$ cat config.mk
export PLATFORM = ihp-sg13g2
export DESIGN_NAME = apb_spi_master_fifo
export DESIGN_NICKNAME = d
export VERILOG_FILES = /design/src/rtl/apb_spi_master_fifo.sv
export SDC_FILE = /design/constraint.sdc
export NUM_CORES = 1
export LEC_CHECK = 0
export ABC_CLOCK_PERIOD_IN_PS = 2000
export BUFFER_PORTS_ARGS = -buffer_cell sg13g2_buf_2
export CORE_UTILIZATION = 40
export DETAILED_ROUTE_END_ITERATION = 16
export HOLD_SLACK_MARGIN = 0.08
export PLACE_DENSITY_LB_ADDON = 0.3
export SKIP_LAST_GASP = 1
export SYNTH_ARGS = -nofsm -noshare
export SYNTH_HDL_FRONTEND = slang
export SYNTH_SLANG_ARGS = --single-unit
export TNS_END_PERCENT = 100
$ cat constraint.sdc
create_clock -name PCLK -period 2 [get_ports PCLK]
set_input_delay 0.4 -clock PCLK [delete_from_list [all_inputs] [get_ports PCLK]]
set_output_delay 0.4 -clock PCLK [all_outputs]
set_load 0.1 [all_outputs]
$ cat src/rtl/apb_spi_master_fifo.sv
// APB-programmable SPI master with TX/RX FIFOs, selectable CPOL/CPHA/bit order,
// multiple active-low slave selects, back-to-back frames and RX overrun flag.
module apb_spi_master_fifo #(
  parameter int DATA_W     = 8,
  parameter int FIFO_DEPTH = 4,
  parameter int NUM_SS     = 2
) (
  input  logic              PCLK,
  input  logic              PRESET_n,
  input  logic              PSEL_i,
  input  logic              PENABLE_i,
  input  logic              PWRITE_i,
  input  logic [2:0]        PADDR_i,
  input  logic [DATA_W-1:0] PWDATA_i,
  output logic [DATA_W-1:0] PRDATA_o,
  output logic              PREADY_o,
  output logic              PSLVERR_o,
  input  logic              miso_i,
  output logic              mosi_o,
  output logic              sclk_o,
  output logic [NUM_SS-1:0] ss_o,
  output logic              spi_interrupt_request_o
);

  localparam int AW = $clog2(FIFO_DEPTH);
  localparam int EW = $clog2(2 * DATA_W);

  typedef enum logic [2:0] {S_IDLE, S_SETUP, S_SHIFT, S_HOLD, S_GAP} state_t;

  state_t            state;
  logic [6:0]        cr;            // {OVRIE,RXNEIE,TXEIE,LSBFE,CPHA,CPOL,SPE}
  logic [2:0]        ssr, l_ssr;
  logic [7:0]        br, l_br, cnt;
  logic              ovr, l_cpol, l_cpha, l_lsbfe;
  logic [EW-1:0]     edge_cnt;
  logic [DATA_W-1:0] tx_sh, rx_sh;

  logic [DATA_W-1:0] tx_mem [FIFO_DEPTH];
  logic [DATA_W-1:0] rx_mem [FIFO_DEPTH];
  logic [AW-1:0]     tx_wp, tx_rp, rx_wp, rx_rp;
  logic [AW:0]       tx_cnt, rx_cnt;

  logic tx_empty, tx_full, rx_empty, rx_full, busy;
  logic access, err, wr_ok, rd_ok, apb_push, apb_pop, abort;
  logic tick, last_edge, eng_pop, eng_push, rx_push_ok, ovr_set, ovr_clr;
  logic [DATA_W-1:0] tx_head;

  assign tx_empty = (tx_cnt == '0);
  assign tx_full  = (tx_cnt == (AW+1)'(FIFO_DEPTH));
  assign rx_empty = (rx_cnt == '0);
  assign rx_full  = (rx_cnt == (AW+1)'(FIFO_DEPTH));
  assign busy     = (state != S_IDLE);
  assign tx_head  = tx_mem[tx_rp];

  // APB decode: zero wait state, errors suppress every side effect.
  assign access    = PSEL_i & PENABLE_i;
  assign PREADY_o  = access;
  assign err       = (PADDR_i >= 3'd5)
                   | ((PADDR_i == 3'd4) & PWRITE_i & tx_full)
                   | ((PADDR_i == 3'd4) & ~PWRITE_i & rx_empty);
  assign PSLVERR_o = access & err;
  assign wr_ok     = access & PWRITE_i & ~err;
  assign rd_ok     = access & ~PWRITE_i & ~err;
  assign apb_push  = wr_ok & (PADDR_i == 3'd4);
  assign apb_pop   = rd_ok & (PADDR_i == 3'd4);
  assign ovr_clr   = wr_ok & (PADDR_i == 3'd3) & PWDATA_i[5];
  assign abort     = wr_ok & (PADDR_i == 3'd0) & ~PWDATA_i[0] & busy;

  assign tick       = (cnt == l_br);
  assign last_edge  = (edge_cnt == EW'(2 * DATA_W - 1));
  assign eng_pop    = ~abort & cr[0] & ~tx_empty &
                      ((state == S_IDLE) | ((state == S_HOLD) & tick));
  assign eng_push   = ~abort & (state == S_HOLD) & tick;
  assign rx_push_ok = eng_push & (~rx_full | apb_pop);
  assign ovr_set    = eng_push & rx_full & ~apb_pop;

  // NOTE: every output of a combinational block gets a default first so no latch is inferred.
  always_comb begin
    PRDATA_o = '0;
    case (PADDR_i)
      3'd0:    PRDATA_o[6:0] = cr;
      3'd1:    PRDATA_o[2:0] = ssr;
      3'd2:    PRDATA_o[7:0] = br;
      3'd3:    PRDATA_o[5:0] = {ovr, busy, rx_full, ~rx_empty, tx_full, tx_empty};
      3'd4:    if (!rx_empty) PRDATA_o = rx_mem[rx_rp];
      default: PRDATA_o = '0;
    endcase
  end

  function automatic logic [NUM_SS-1:0] ss_dec(input logic [2:0] idx);
    ss_dec = '1;
    for (int i = 0; i < NUM_SS; i++)
      if (idx == 3'(i)) ss_dec[i] = 1'b0;
  endfunction

  // NOTE: sequential state uses non-blocking assignments so every flop sees pre-edge values.
  always_ff @(posedge PCLK or negedge PRESET_n) begin
    if (!PRESET_n) begin
      cr  <= '0;
      ssr <= '0;
      br  <= '0;
      ovr <= 1'b0;
      spi_interrupt_request_o <= 1'b0;
    end else begin
      if (wr_ok && PADDR_i == 3'd0) cr  <= PWDATA_i[6:0];
      if (wr_ok && PADDR_i == 3'd1) ssr <= PWDATA_i[2:0];
      if (wr_ok && PADDR_i == 3'd2) br  <= PWDATA_i[7:0];
      ovr <= ovr_set | (ovr & ~ovr_clr);
      spi_interrupt_request_o <= (cr[4] & tx_empty) | (cr[5] & ~rx_empty) | (cr[6] & ovr);
    end
  end

  always_ff @(posedge PCLK or negedge PRESET_n) begin
    if (!PRESET_n) begin
      tx_wp <= '0; tx_rp <= '0; tx_cnt <= '0;
      rx_wp <= '0; rx_rp <= '0; rx_cnt <= '0;
    end else if (abort) begin
      tx_wp <= '0; tx_rp <= '0; tx_cnt <= '0;
      rx_wp <= '0; rx_rp <= '0; rx_cnt <= '0;
    end else begin
      if (apb_push)   tx_wp <= tx_wp + 1'b1;
      if (eng_pop)    tx_rp <= tx_rp + 1'b1;
      if (rx_push_ok) rx_wp <= rx_wp + 1'b1;
      if (apb_pop)    rx_rp <= rx_rp + 1'b1;
      tx_cnt <= tx_cnt + (AW+1)'(apb_push) - (AW+1)'(eng_pop);
      rx_cnt <= rx_cnt + (AW+1)'(rx_push_ok) - (AW+1)'(apb_pop);
    end
  end

  // NOTE: FIFO storage has no reset; the pointers and counts alone define validity.
  always_ff @(posedge PCLK) begin
    if (apb_push)   tx_mem[tx_wp] <= PWDATA_i;
    if (rx_push_ok) rx_mem[rx_wp] <= rx_sh;
  end

  always_ff @(posedge PCLK or negedge PRESET_n) begin
    if (!PRESET_n) begin
      state <= S_IDLE;
      ss_o <= '1; sclk_o <= 1'b0; mosi_o <= 1'b0;
      cnt <= '0; edge_cnt <= '0; tx_sh <= '0; rx_sh <= '0;
      l_cpol <= 1'b0; l_cpha <= 1'b0; l_lsbfe <= 1'b0; l_br <= '0; l_ssr <= '0;
    end else begin
      case (state)
        S_IDLE: begin
          sclk_o <= cr[1];
          ss_o   <= '1;
          if (eng_pop) begin
            ss_o  <= ss_dec(ssr);
            state <= S_SETUP;
          end
        end
        S_SETUP: begin
          if (tick) begin
            cnt   <= '0;
            state <= S_SHIFT;
          end else cnt <= cnt + 8'd1;
        end
        S_SHIFT: begin
          if (tick) begin
            cnt      <= '0;
            sclk_o   <= ~sclk_o;
            edge_cnt <= edge_cnt + 1'b1;
            // Even edge index is the leading edge; CPHA picks sample vs. shift role.
            if (~edge_cnt[0] ^ l_cpha)
              rx_sh <= l_lsbfe ? {miso_i, rx_sh[DATA_W-1:1]} : {rx_sh[DATA_W-2:0], miso_i};
            else begin
              mosi_o <= l_lsbfe ? tx_sh[0] : tx_sh[DATA_W-1];
              tx_sh  <= l_lsbfe ? (tx_sh >> 1) : (tx_sh << 1);
            end
            if (last_edge) state <= S_HOLD;
          end else cnt <= cnt + 8'd1;
        end
        S_HOLD: begin
          if (tick) begin
            if (eng_pop) begin
              if (ssr != l_ssr) begin
                ss_o  <= '1;
                state <= S_GAP;
              end else begin
                ss_o  <= ss_dec(ssr);
                state <= S_SETUP;
              end
            end else begin
              ss_o   <= '1;
              sclk_o <= l_cpol;
              state  <= S_IDLE;
            end
          end else cnt <= cnt + 8'd1;
        end
        S_GAP: begin
          ss_o  <= ss_dec(l_ssr);
          cnt   <= '0;
          state <= S_SETUP;
        end
        default: state <= S_IDLE;
      endcase

      // Frame latch: mode, divider and target are frozen here for the whole frame.
      if (eng_pop) begin
        l_cpol   <= cr[1];
        l_cpha   <= cr[2];
        l_lsbfe  <= cr[3];
        l_br     <= br;
        l_ssr    <= ssr;
        sclk_o   <= cr[1];
        cnt      <= '0;
        edge_cnt <= '0;
        mosi_o   <= cr[3] ? tx_head[0] : tx_head[DATA_W-1];
        tx_sh    <= cr[2] ? tx_head : (cr[3] ? (tx_head >> 1) : (tx_head << 1));
      end

      if (abort) begin
        state  <= S_IDLE;
        ss_o   <= '1;
        sclk_o <= PWDATA_i[1];
      end
    end
  end

endmodule

==> reports/summary.txt, run 1 <==
Status: finished with violations
Failing checks: max-fanout violations
Seq/Total Area, Yosys: 51.8%
Final ANT Viol Nets: 0
Crit path max-delay cell type: mux4_1
Tap Cells: 0
Die width: 221 µm
CTS Buf Count: 49
Hold-fix buffers at CTS: 0
Synth unique cells: 34
Synth area leader: dfrbpq_1
IO Pins: 32
Top cell type's share of synthesized area: 51.8%
Clk root buf: buf_8
H-tree lvl count: 5
Worst EP required: 1.60 ns
Detailed-route via count: 5,605
Hold Path Class: input pin to flop
Most common cell in the synthesized netlist: dfrbpq_1
Tightest hold margin: 0.263 ns
Design area: 0.0165 mm²
GRT Total Usage: 7.31%
Fin nets: 865
Post-Syn Area: 0.0139 mm²
RSZ-0062 raised after global routing: no
Synth Instances: 696
CTS tree: done
Post-layout minimum cycle time: 1.89 ns
Crit-path cells: buf_2 > mux4_1 > nand2_1 > o21ai_1 > buf_16
Initial DRC Count: 295
Total power: 0.0110 W
Gr ovfl total: 0
Synth top cells by count: dfrbpq_1 (147), mux2_1 (113), buf_1 (41)
CP Launch Type: flop
Crit-path max FO: 6
Final critical-path share of the clock period: 94.4%
Clock transition at the registers of the reported paths: 0.03 ns
Critical Path AT: 1.49 ns
CP peak stage delay: 0.30 ns
First-pass GRT wire length: 41,300 µm
Fraction of layout cells with a size suffix above 1: 11.5%
Worst setup path class: flop to output port
PwrDens: 670 mW/mm²
Yosys reg bits: 147
Post-route setup TNS: 0 ns
Core Region: 0.0337 mm²
Drt total wl: 26,300 µm
Initial core utilization: 41.3%
Die H: 221 µm
Final setup viols: 0
Rel. slew slack: 81.4%
Placed inst area: 0.0149 mm²
Synth Flop Type: dfrbpq_1
Crit. End Element: output port
Leak: 1190 nW
CP top delay family: buffers and inverters
Largest net degree at the start of global routing: 17
Number of diodes: 0
Placed wire-length estimate: 20,000 µm
Cell Rows: 48
WL/cell: 30.7 µm
CTS Buffer Depth: 3
Area Growth Syn to Fin: 18.5%
Setup Buffers After CTS: 0
Worst Max-Slew Pin Slew: 0.467 ns
Maximum vdd ir drop: 8.33 mV
CTS Sinks: 147
Number of antenna violations at the first check in global routing: 0
Worst Skew: 0.0111 ns
Die ar.: 0.0490 mm²
Max-fanout violation count: 1
Worst setup margin: 0.111 ns
Clock latency on the worst-skew pair: 0.37 ns
Warnings from Yosys: 1
Vias in the first global route: 5,955
Final Slew Violations: 0
Port bufs: 31
F_max: 0.529 GHz
# DRC: 0
WP buf/inv: 2
Syn Area/Cell: 20.0 µm²
Place WS: 0.147 ns
Synth area leaders: dfrbpq_1 (52%), mux2_1 (15%), mux4_1 (5.2%), a21oi_1 (2.4%), o21ai_1 (2.2%)
Drt first pass iters: 4
Max Cap Viol: 0
Post-DR vias/cell: 6.53
Hold Vio Cnt, Final: 0
GP Congestion: 0.468
## layout by cell type, fill, tap and decap left out, types with 5 or more instances in the layout
| cell type | count |
|---|---|
| a21o_1 | 11 |
| a21oi_1 | 37 |
| a221oi_1 | 12 |
| a22oi_1 | 11 |
| and2_1 | 12 |
| and4_1 | 5 |
| buf_1 | 55 |
| buf_16 | 23 |
| buf_2 | 35 |
| buf_8 | 34 |
| dfrbpq_1 | 147 |
| inv_1 | 47 |
| mux2_1 | 113 |
| mux4_1 | 19 |
| nand2_1 | 35 |
| nand2b_1 | 9 |
| nand3_1 | 25 |
| nand3b_1 | 5 |
| nand4_1 | 9 |
| nor2_1 | 38 |
| nor3_1 | 21 |
| nor4_1 | 7 |
| o21ai_1 | 34 |
| or2_1 | 5 |
| tiehi | 64 |
| xnor2_1 | 18 |
| xor2_1 | 10 |
## sequential cells by signal, indices dropped and copies added, names as in the netlist, 3 cells and up
signal / flops
tx_cnt: 3
cnt: 8
cr: 7
ssr: 3
tx_sh: 8
state: 3
l_br: 8
br: 8
tx_mem: 32
l_ssr: 3
rx_mem: 32
rx_sh: 8
rx_cnt: 3
edge_cnt: 4
## final timing paths
path                                              from                endpoint  slack [ns]  cells after the start
max in group asynchronous                     PRESET_n    tx_rp[0]$_DFFE_PN0P_        1.17                      3
worst max-delay path              rx_rp[0]$_DFFE_PN0P_             PRDATA_o[3]        0.11                      5
worst min register to register  tx_mem[3][1]$_DFFE_PP_  tx_mem[3][1]$_DFFE_PP_        0.28                      2
worst min-delay path                       PWDATA_i[3]       br[3]$_DFFE_PN0P_        0.26                      3
worst max register to register    state[0]$_DFFE_PN0P_      cnt[3]$_DFFE_PN0P_        0.23                      8
min in group asynchronous                     PRESET_n       br[0]$_DFFE_PN0P_        0.29                      1
## routing by layer
metal | routed length (µm) | track usage, % | vias up
Metal1 | - | - | 2857
Metal2 | 13400 | 17.2 | 2640
Metal3 | 12500 | 12.4 | 108
Metal4 | 481 | 0.0269 | 0
Metal5 | 0 | 0 | -
## through the flow
stage | utilization, % | std cells
2_1_floorplan | - | 759
3_3_place_gp | 44.2 | 797
3_5_place_dp | 44.2 | 797
4_1_cts | 48.9 | 859
5_1_grt | 48.9 | 859
6_report | 48.9 | 859
## tightest hold or removal path, delay by kind of cell
family | cells | cell delay (ns)
AND/OR/NAND/NOR | 1 | 0.05
buffers and inverters | 1 | 0.10
AO/OA/AOI/OAI | 1 | 0.04
## what timing repair did
item,4_1_cts,5_1_grt
hold endpoints to repair,0,0
endpoints found under the setup margin,0,1
gates resized for setup,0,1
## cell type report
cell class | count | area, µm²
Clock buffer | 49 | 1500
Clock inverter | 13 | 70.8
Fill cell | 1848 | 17200
Inverter | 34 | 185
Multi-Input combinational cell | 454 | 5990
Sequential cell | 147 | 7200
Tie cell | 64 | 464
Timing Repair Buffer | 98 | 1060
## report_power, final
group,internal [W],switching (W)
Combinational,0.00111,0.00122
Sequential,0.00487,0.000401
Clock,0.00239,0.00105
Total,0.00837,0.00268
## cell families after synthesis
family                 count (synthesis)  share of synthesized area [%]
flip-flops                           147                           51.8
AO/OA/AOI/OAI                        105                           7.75
other                                  1                         0.0522
buffers and inverters                 94                           5.11
XOR/XNOR                              28                           2.92
AND/OR/NAND/NOR                      189                           12.4
multiplexers                         132                           20.0
No activity file was read; power rests on OpenSTA's default activity.
==> inputs of run 2 (changes only) <==
--- a/config.mk
+++ b/config.mk
@@ -9,7 +9,8 @@
 export BUFFER_PORTS_ARGS = -buffer_cell sg13g2_buf_2
 export CORE_UTILIZATION = 40
 export DETAILED_ROUTE_END_ITERATION = 16
-export HOLD_SLACK_MARGIN = 0.08
+export HOLD_SLACK_MARGIN = 0.05
+export MAX_ROUTING_LAYER = Metal4
 export PLACE_DENSITY_LB_ADDON = 0.3
 export SKIP_LAST_GASP = 1
 export SYNTH_ARGS = -nofsm -noshare
==> reports/summary.txt, run 2 (synthesized netlist as in run 1, its figures left out) <==
Drt first pass iters: 4 (unchanged)
Worst reg2reg setup slack: 0.22 ns (about the same)
IO Pins: 32 (unchanged)
Post-layout minimum cycle time: 1.89 ns (-0.000465 ns)
Crit path max-delay cell type: mux4_1
Failing checks: max-fanout violations
Number of antenna violations at the first check in global routing: 0 (unchanged)
RSZ-0062 raised after global routing: no
# DRC: 0 (unchanged)
CP peak stage delay: 0.30 ns (about the same)
P_int: 0.00837 W (about the same)
PwrDens: 669 mW/mm² (-0.15%)
CTS tree: done
Number of diodes: 0 (unchanged)
Largest net degree at the start of global routing: 17 (unchanged)
Fin nets: 865 (unchanged)
Drt total wl: 26,200 µm (-0.46%)
Worst Max-Slew Pin Slew: 0.455 ns (-0.0117 ns)
Post-DR vias/cell: 6.48 (-0.75%)
Post-route setup TNS: 0 ns (unchanged)
CTS Buf Count: 49 (unchanged)
Gr ovfl total: 0 (unchanged)
Combinational fraction of design power: 21.0% (about the same)
Reg power frac: 47.8% (about the same)
Switching Share: 24.1% (-0.11 points)
Clk root buf: buf_8
Setup Buffers After CTS: 0 (unchanged)
First-pass GRT wire length: 41,400 µm (+0.19%)
Most frequent cells in the layout: dfrbpq_1 (147), mux2_1 (113), tiehi (64)
Crit-path cells: buf_2 > mux4_1 > nand2_1 > o21ai_1 > buf_16
Cell Rows: 48 (unchanged)
Detailed-route via count: 5,563 (-0.75%)
Area Growth Syn to Fin: 18.5% (unchanged)
WL/cell: 30.5 µm (-0.46%)
Clock Power Share: 31.2% (about the same)
Worst setup path class: flop to output port
Initial core utilization: 41.3% (unchanged)
GRT Total Usage: 10.1% (+2.8 points)
Crit-path max FO: 6 (unchanged)
Resized cells post-CTS: 0 (unchanged)
CTS Sinks: 147 (unchanged)
H-tree lvl count: 5 (unchanged)
Clock transition at the registers of the reported paths: 0.03 ns (about the same)
Tap Cells: 0 (unchanged)
Most common cell after layout, fill and taps aside: dfrbpq_1
Worst EP required: 1.60 ns (about the same)
GP Congestion: 0.577 (+23%)
Maximum vdd ir drop: 8.35 mV (+0.27%)
Worst Skew: 0.0132 ns (+0.00211 ns)
Clock latency on the worst-skew pair: 0.37 ns (about the same)
Placed wire-length estimate: 20,000 µm (unchanged)
Critical Path AT: 1.49 ns (about the same)
CP Launch Type: flop
Leak: 1190 nW (unchanged)
Core Region: 0.0337 mm² (unchanged)
Die ar.: 0.0490 mm² (unchanged)
Initial DRC Count: 232 (-21%)
Hold Path Class: input pin to flop
P_sw: 0.00266 W (-0.59%)
Crit. End Element: output port
Fraction of layout cells with a size suffix above 1: 11.5% (unchanged)
Die H: 221 µm (unchanged)
Hold Vio Cnt, Final: 0 (unchanged)
Status: finished with violations
Max-fanout violation count: 1 (unchanged)
CTS Buffer Depth: 3 (unchanged)
Rel. slew slack: 81.8% (+0.46 points)
Port bufs: 31 (unchanged)
Max Cap Viol: 0 (unchanged)
Largest regs: rx_mem x32, tx_mem x32
Tightest hold margin: 0.264 ns (+0.00126 ns)
Die width: 221 µm (unchanged)
Final critical-path share of the clock period: 94.4% (about the same)
Vias in the first global route: 5,972 (+0.29%)
Final setup viols: 0 (unchanged)
Final ANT Viol Nets: 0 (unchanged)
Final Slew Violations: 0 (unchanged)
F_max: 0.530 GHz (about the same)
Hold-fix buffers at CTS: 0 (unchanged)
==> run 2: power by group through the flow <==
stage                     Sequential [W]  Clock, W  Combinational [W]
after global routing             0.00533   0.00362            0.00252
after detailed placement         0.00530         0            0.00231
after global placement           0.00528         0            0.00224
after CTS                        0.00527   0.00347            0.00232
final                            0.00527   0.00344            0.00232
after floorplan                  0.00518         0            0.00180
==> run 2: worst paths after layout <==
path,startpoint,cells past startpoint,end
worst max-delay path,rx_rp[0]$_DFFE_PN0P_,5,PRDATA_o[3]
worst min-delay path,PWDATA_i[3],3,br[3]$_DFFE_PN0P_
worst max register to register,cnt[1]$_DFFE_PN0P_,8,rx_mem[0][6]$_DFFE_PP_
worst min register to register,tx_mem[3][1]$_DFFE_PP_,2,tx_mem[3][1]$_DFFE_PP_
max in group asynchronous,PRESET_n,3,tx_rp[0]$_DFFE_PN0P_
min in group asynchronous,PRESET_n,1,br[0]$_DFFE_PN0P_
==> run 2: layer usage <==
layer   track usage [%]  vias to the layer above  wire length (µm)
Metal5                -                        -                 0
Metal4           0.0269                        0               642
Metal3             12.4                      105             12400
Metal2             17.3                     2605             13200
Metal1                -                     2853                 -
==> run 2: final cells by class <==
type                    instances  area, µm²
fillers                      1848      17200
flip-flops and latches        147       7200
multi-input cells             454       5990
clock buffers                  49       1500
repair buffers                 98       1060
tie cells                      64        464
inverters                      34        185
clock inverters                13       70.8
==> run 2: worst max-delay path: cells and delay by family (launching register included) <==
kind | cells | cell delay, ns
compound gates | 1 | 0.15
simple gates | 1 | 0.06
flops | 1 | 0.26
buf+inv | 2 | 0.36
mux | 1 | 0.30
==> run 2: per-stage QoR <==
stage                     area (µm²)  util [%]  cells  total power, W  setup slack [ns]
after floorplan                14400         -    759         0.00698            0.0401
after global placement         14900      44.2    797         0.00752             0.165
after detailed placement       14900      44.2    797         0.00761             0.147
after CTS                      16500      48.9    859          0.0111            0.0796
after global routing           16500      48.9    859          0.0115           0.00601
final                          16500      48.9    859          0.0110             0.112
==> inputs of run 3 (changes only) <==
--- a/config.mk
+++ b/config.mk
@@ -6,9 +6,9 @@
 export NUM_CORES = 1
 export LEC_CHECK = 0
 export ABC_CLOCK_PERIOD_IN_PS = 2000
-export BUFFER_PORTS_ARGS = -buffer_cell sg13g2_buf_2
 export CORE_UTILIZATION = 40
 export DETAILED_ROUTE_END_ITERATION = 16
+export DONT_BUFFER_PORTS = 1
 export HOLD_SLACK_MARGIN = 0.05
 export MAX_ROUTING_LAYER = Metal4
 export PLACE_DENSITY_LB_ADDON = 0.3
==> reports/summary.txt, run 3 (synthesized netlist as in run 1, its figures left out) <==
Core Region: 0.0337 mm² (unchanged)
Worst Skew: 0.00759 ns (-0.00563 ns)
FF-to-FF Start: cnt[0]$_DFFE_PN0P_
Initial core utilization: 41.3% (unchanged)
Die H: 221 µm (unchanged)
Failing checks: max-fanout violations
H-tree lvl count: 5 (unchanged)
Placed inst area: 0.0143 mm² (-4.2%)
CTS Buffer Depth: 3 (unchanged)
Reg2reg end: tx_sh[4]$_DFFE_PN0P_
CP peak stage delay: 0.29 ns (about the same)
Rel. slew slack: 81.4% (-0.42 points)
Final Slew Violations: 0 (unchanged)
Post-DR vias/cell: 6.71 (+3.7%)
CP top delay family: flip-flops
CTS Buf Count: 49 (unchanged)
Wire length on Metal2: 13,100 µm (-0.68%)
WL/cell: 31.7 µm (+4.0%)
Drt first pass iters: 4 (unchanged)
Fillers: 1,899 (+2.8%)
Worst EP required: 1.60 ns (about the same)
Placed wire-length estimate: 18,900 µm (-5.7%)
Clock transition at the registers of the reported paths: 0.03 ns (about the same)
Leak: 1210 nW (+1.7%)
Final critical-path share of the clock period: 94.0% (-0.39 points)
GRT Total Usage: 9.92% (-0.19 points)
Hold Path Class: input pin to flop
Clock latency on the worst-skew pair: 0.37 ns (about the same)
Worst Max-Slew Pin Slew: 0.466 ns (+0.0104 ns)
Metal3 routed wirelength: 12,200 µm (-1.8%)
CTS Sinks: 147 (unchanged)
RSZ-0062 raised after global routing: no
First-pass GRT wire length: 40,300 µm (-2.6%)
Largest net degree at the start of global routing: 84 (+67)
Vias in the first global route: 5,675 (-5.0%)
Area Growth Syn to Fin: 14.1%
Gr ovfl total: 0 (unchanged)
Cell Rows: 48 (unchanged)
Tightest hold margin: 0.129 ns (-0.135 ns)
Worst setup path class: flop to output port
Initial DRC Count: 301 (+30%)
CTS tree: done
Final setup viols: 0 (unchanged)
CP Launch Type: flop
Crit-path cells: mux4_1 > nand4_1 > a21oi_1 > buf_2
Post-route setup TNS: 0 ns (unchanged)
IO Pins: 32 (unchanged)
Post-layout minimum cycle time: 1.88 ns (-0.00779 ns)
Largest regs: rx_mem x32, tx_mem x32
Fraction of layout cells with a size suffix above 1: 8.96% (-2.6 points)
Die width: 221 µm (unchanged)
Final ANT Viol Nets: 0 (unchanged)
GP Congestion: 0.576 (-0.23%)
Max Cap Viol: 0 (unchanged)
Port bufs: 0 (-100%)
Fin nets: 821 (-5.1%)
Resized cells post-CTS: 1 (+1)
Setup crit start: rx_rp[0]$_DFFE_PN0P_
Worst reg2reg setup slack: 0.15 ns (-0.07 ns)
PwrDens: 686 mW/mm² (+2.5%)
Status: finished with violations
Most common cell after layout, fill and taps aside: dfrbpq_1
F_max: 0.532 GHz (+0.41%)
Crit. End Element: output port
Die ar.: 0.0490 mm² (unchanged)
Max-fanout violation count: 1 (unchanged)
Number of diodes: 0 (unchanged)
R2r worst-path depth: 6 (-2)
CP Capture Point: PRDATA_o[7]
Clk root buf: buf_8
Most frequent cells in the layout: dfrbpq_1 (146), mux2_1 (113), tiehi (64)
# DRC: 0 (unchanged)
Critical Path AT: 1.48 ns (about the same)
Total power: 0.0109 W (-1.3%)
Drt total wl: 25,900 µm (-1.3%)
Number of antenna violations at the first check in global routing: 0 (unchanged)
Design area: 0.0159 mm² (-3.7%)
Tap Cells: 0 (unchanged)
Setup Buffers After CTS: 0 (unchanged)
Metal4 routed WL: 611 µm (-4.8%)
Hold-fix buffers at CTS: 0 (unchanged)
Hold Vio Cnt, Final: 0 (unchanged)
Maximum vdd ir drop: 14.5 mV (+73%)
Critical Path Stages: 4 (-1)
Crit-path max FO: 8 (+2)
WP buf/inv: 1 (-1)
Crit path max-delay cell type: dfrbpq_2
Detailed-route via count: 5,472 (-1.6%)
## run 3: cell types whose count changed in the layout (fill, tap and decap cells not counted), sizes merged
cell	delta
buf	-44
## run 3: metal layers
layer / track usage, % / part of all wire (%)
Metal2: 17.1 / 50
Metal3: 12.1 / 47
Metal4: 0.0448 / 2.4
Metal5: - / 0
## run 3: worst min-delay path by stage
stage	cells after the start	slack [ns]	from	endpoint
floorplan	2	0.26	tx_mem[3][1]$_DFFE_PP_	tx_mem[3][1]$_DFFE_PP_
global placement	2	0.28	tx_mem[3][1]$_DFFE_PP_	tx_mem[3][1]$_DFFE_PP_
detailed placement	2	0.28	tx_mem[3][1]$_DFFE_PP_	tx_mem[3][1]$_DFFE_PP_
CTS	2	0.12	PWDATA_i[4]	cr[4]$_DFFE_PN0P_
global route	2	0.12	PWDATA_i[4]	cr[4]$_DFFE_PN0P_
finish	2	0.13	PWDATA_i[4]	cr[4]$_DFFE_PN0P_
## run 3: layout make-up
type | instances | area (µm²) | share of cell area (%)
sequential | 147 | 7200 | 45.4
timing repair buffer | 54 | 439 | 2.77
tie | 64 | 464 | 2.93
clock buffer | 49 | 1500 | 9.48
clock inverter | 13 | 70.8 | 0.446
multi-input combinational | 454 | 6000 | 37.8
inverter | 34 | 185 | 1.17
## run 3: where the power goes
part / internal [W] / total, W / switching (W)
Sequential: 0.00487 / 0.00538 / 0.000507
Combinational: 0.00101 / 0.00206 / 0.00104
Clock: 0.00239 / 0.00345 / 0.00106
Total: 0.00828 / 0.0109 / 0.00261
## run 3: per-stage QoR
stage               std cells  setup WS [ns]  util (%)
global placement          753          0.178      42.4
floorplan                 759         0.0401         -
CTS                       815         0.0329      47.0
finish                    815          0.119      47.1
detailed placement        753          0.166      42.4
global route              815        0.00941      47.1
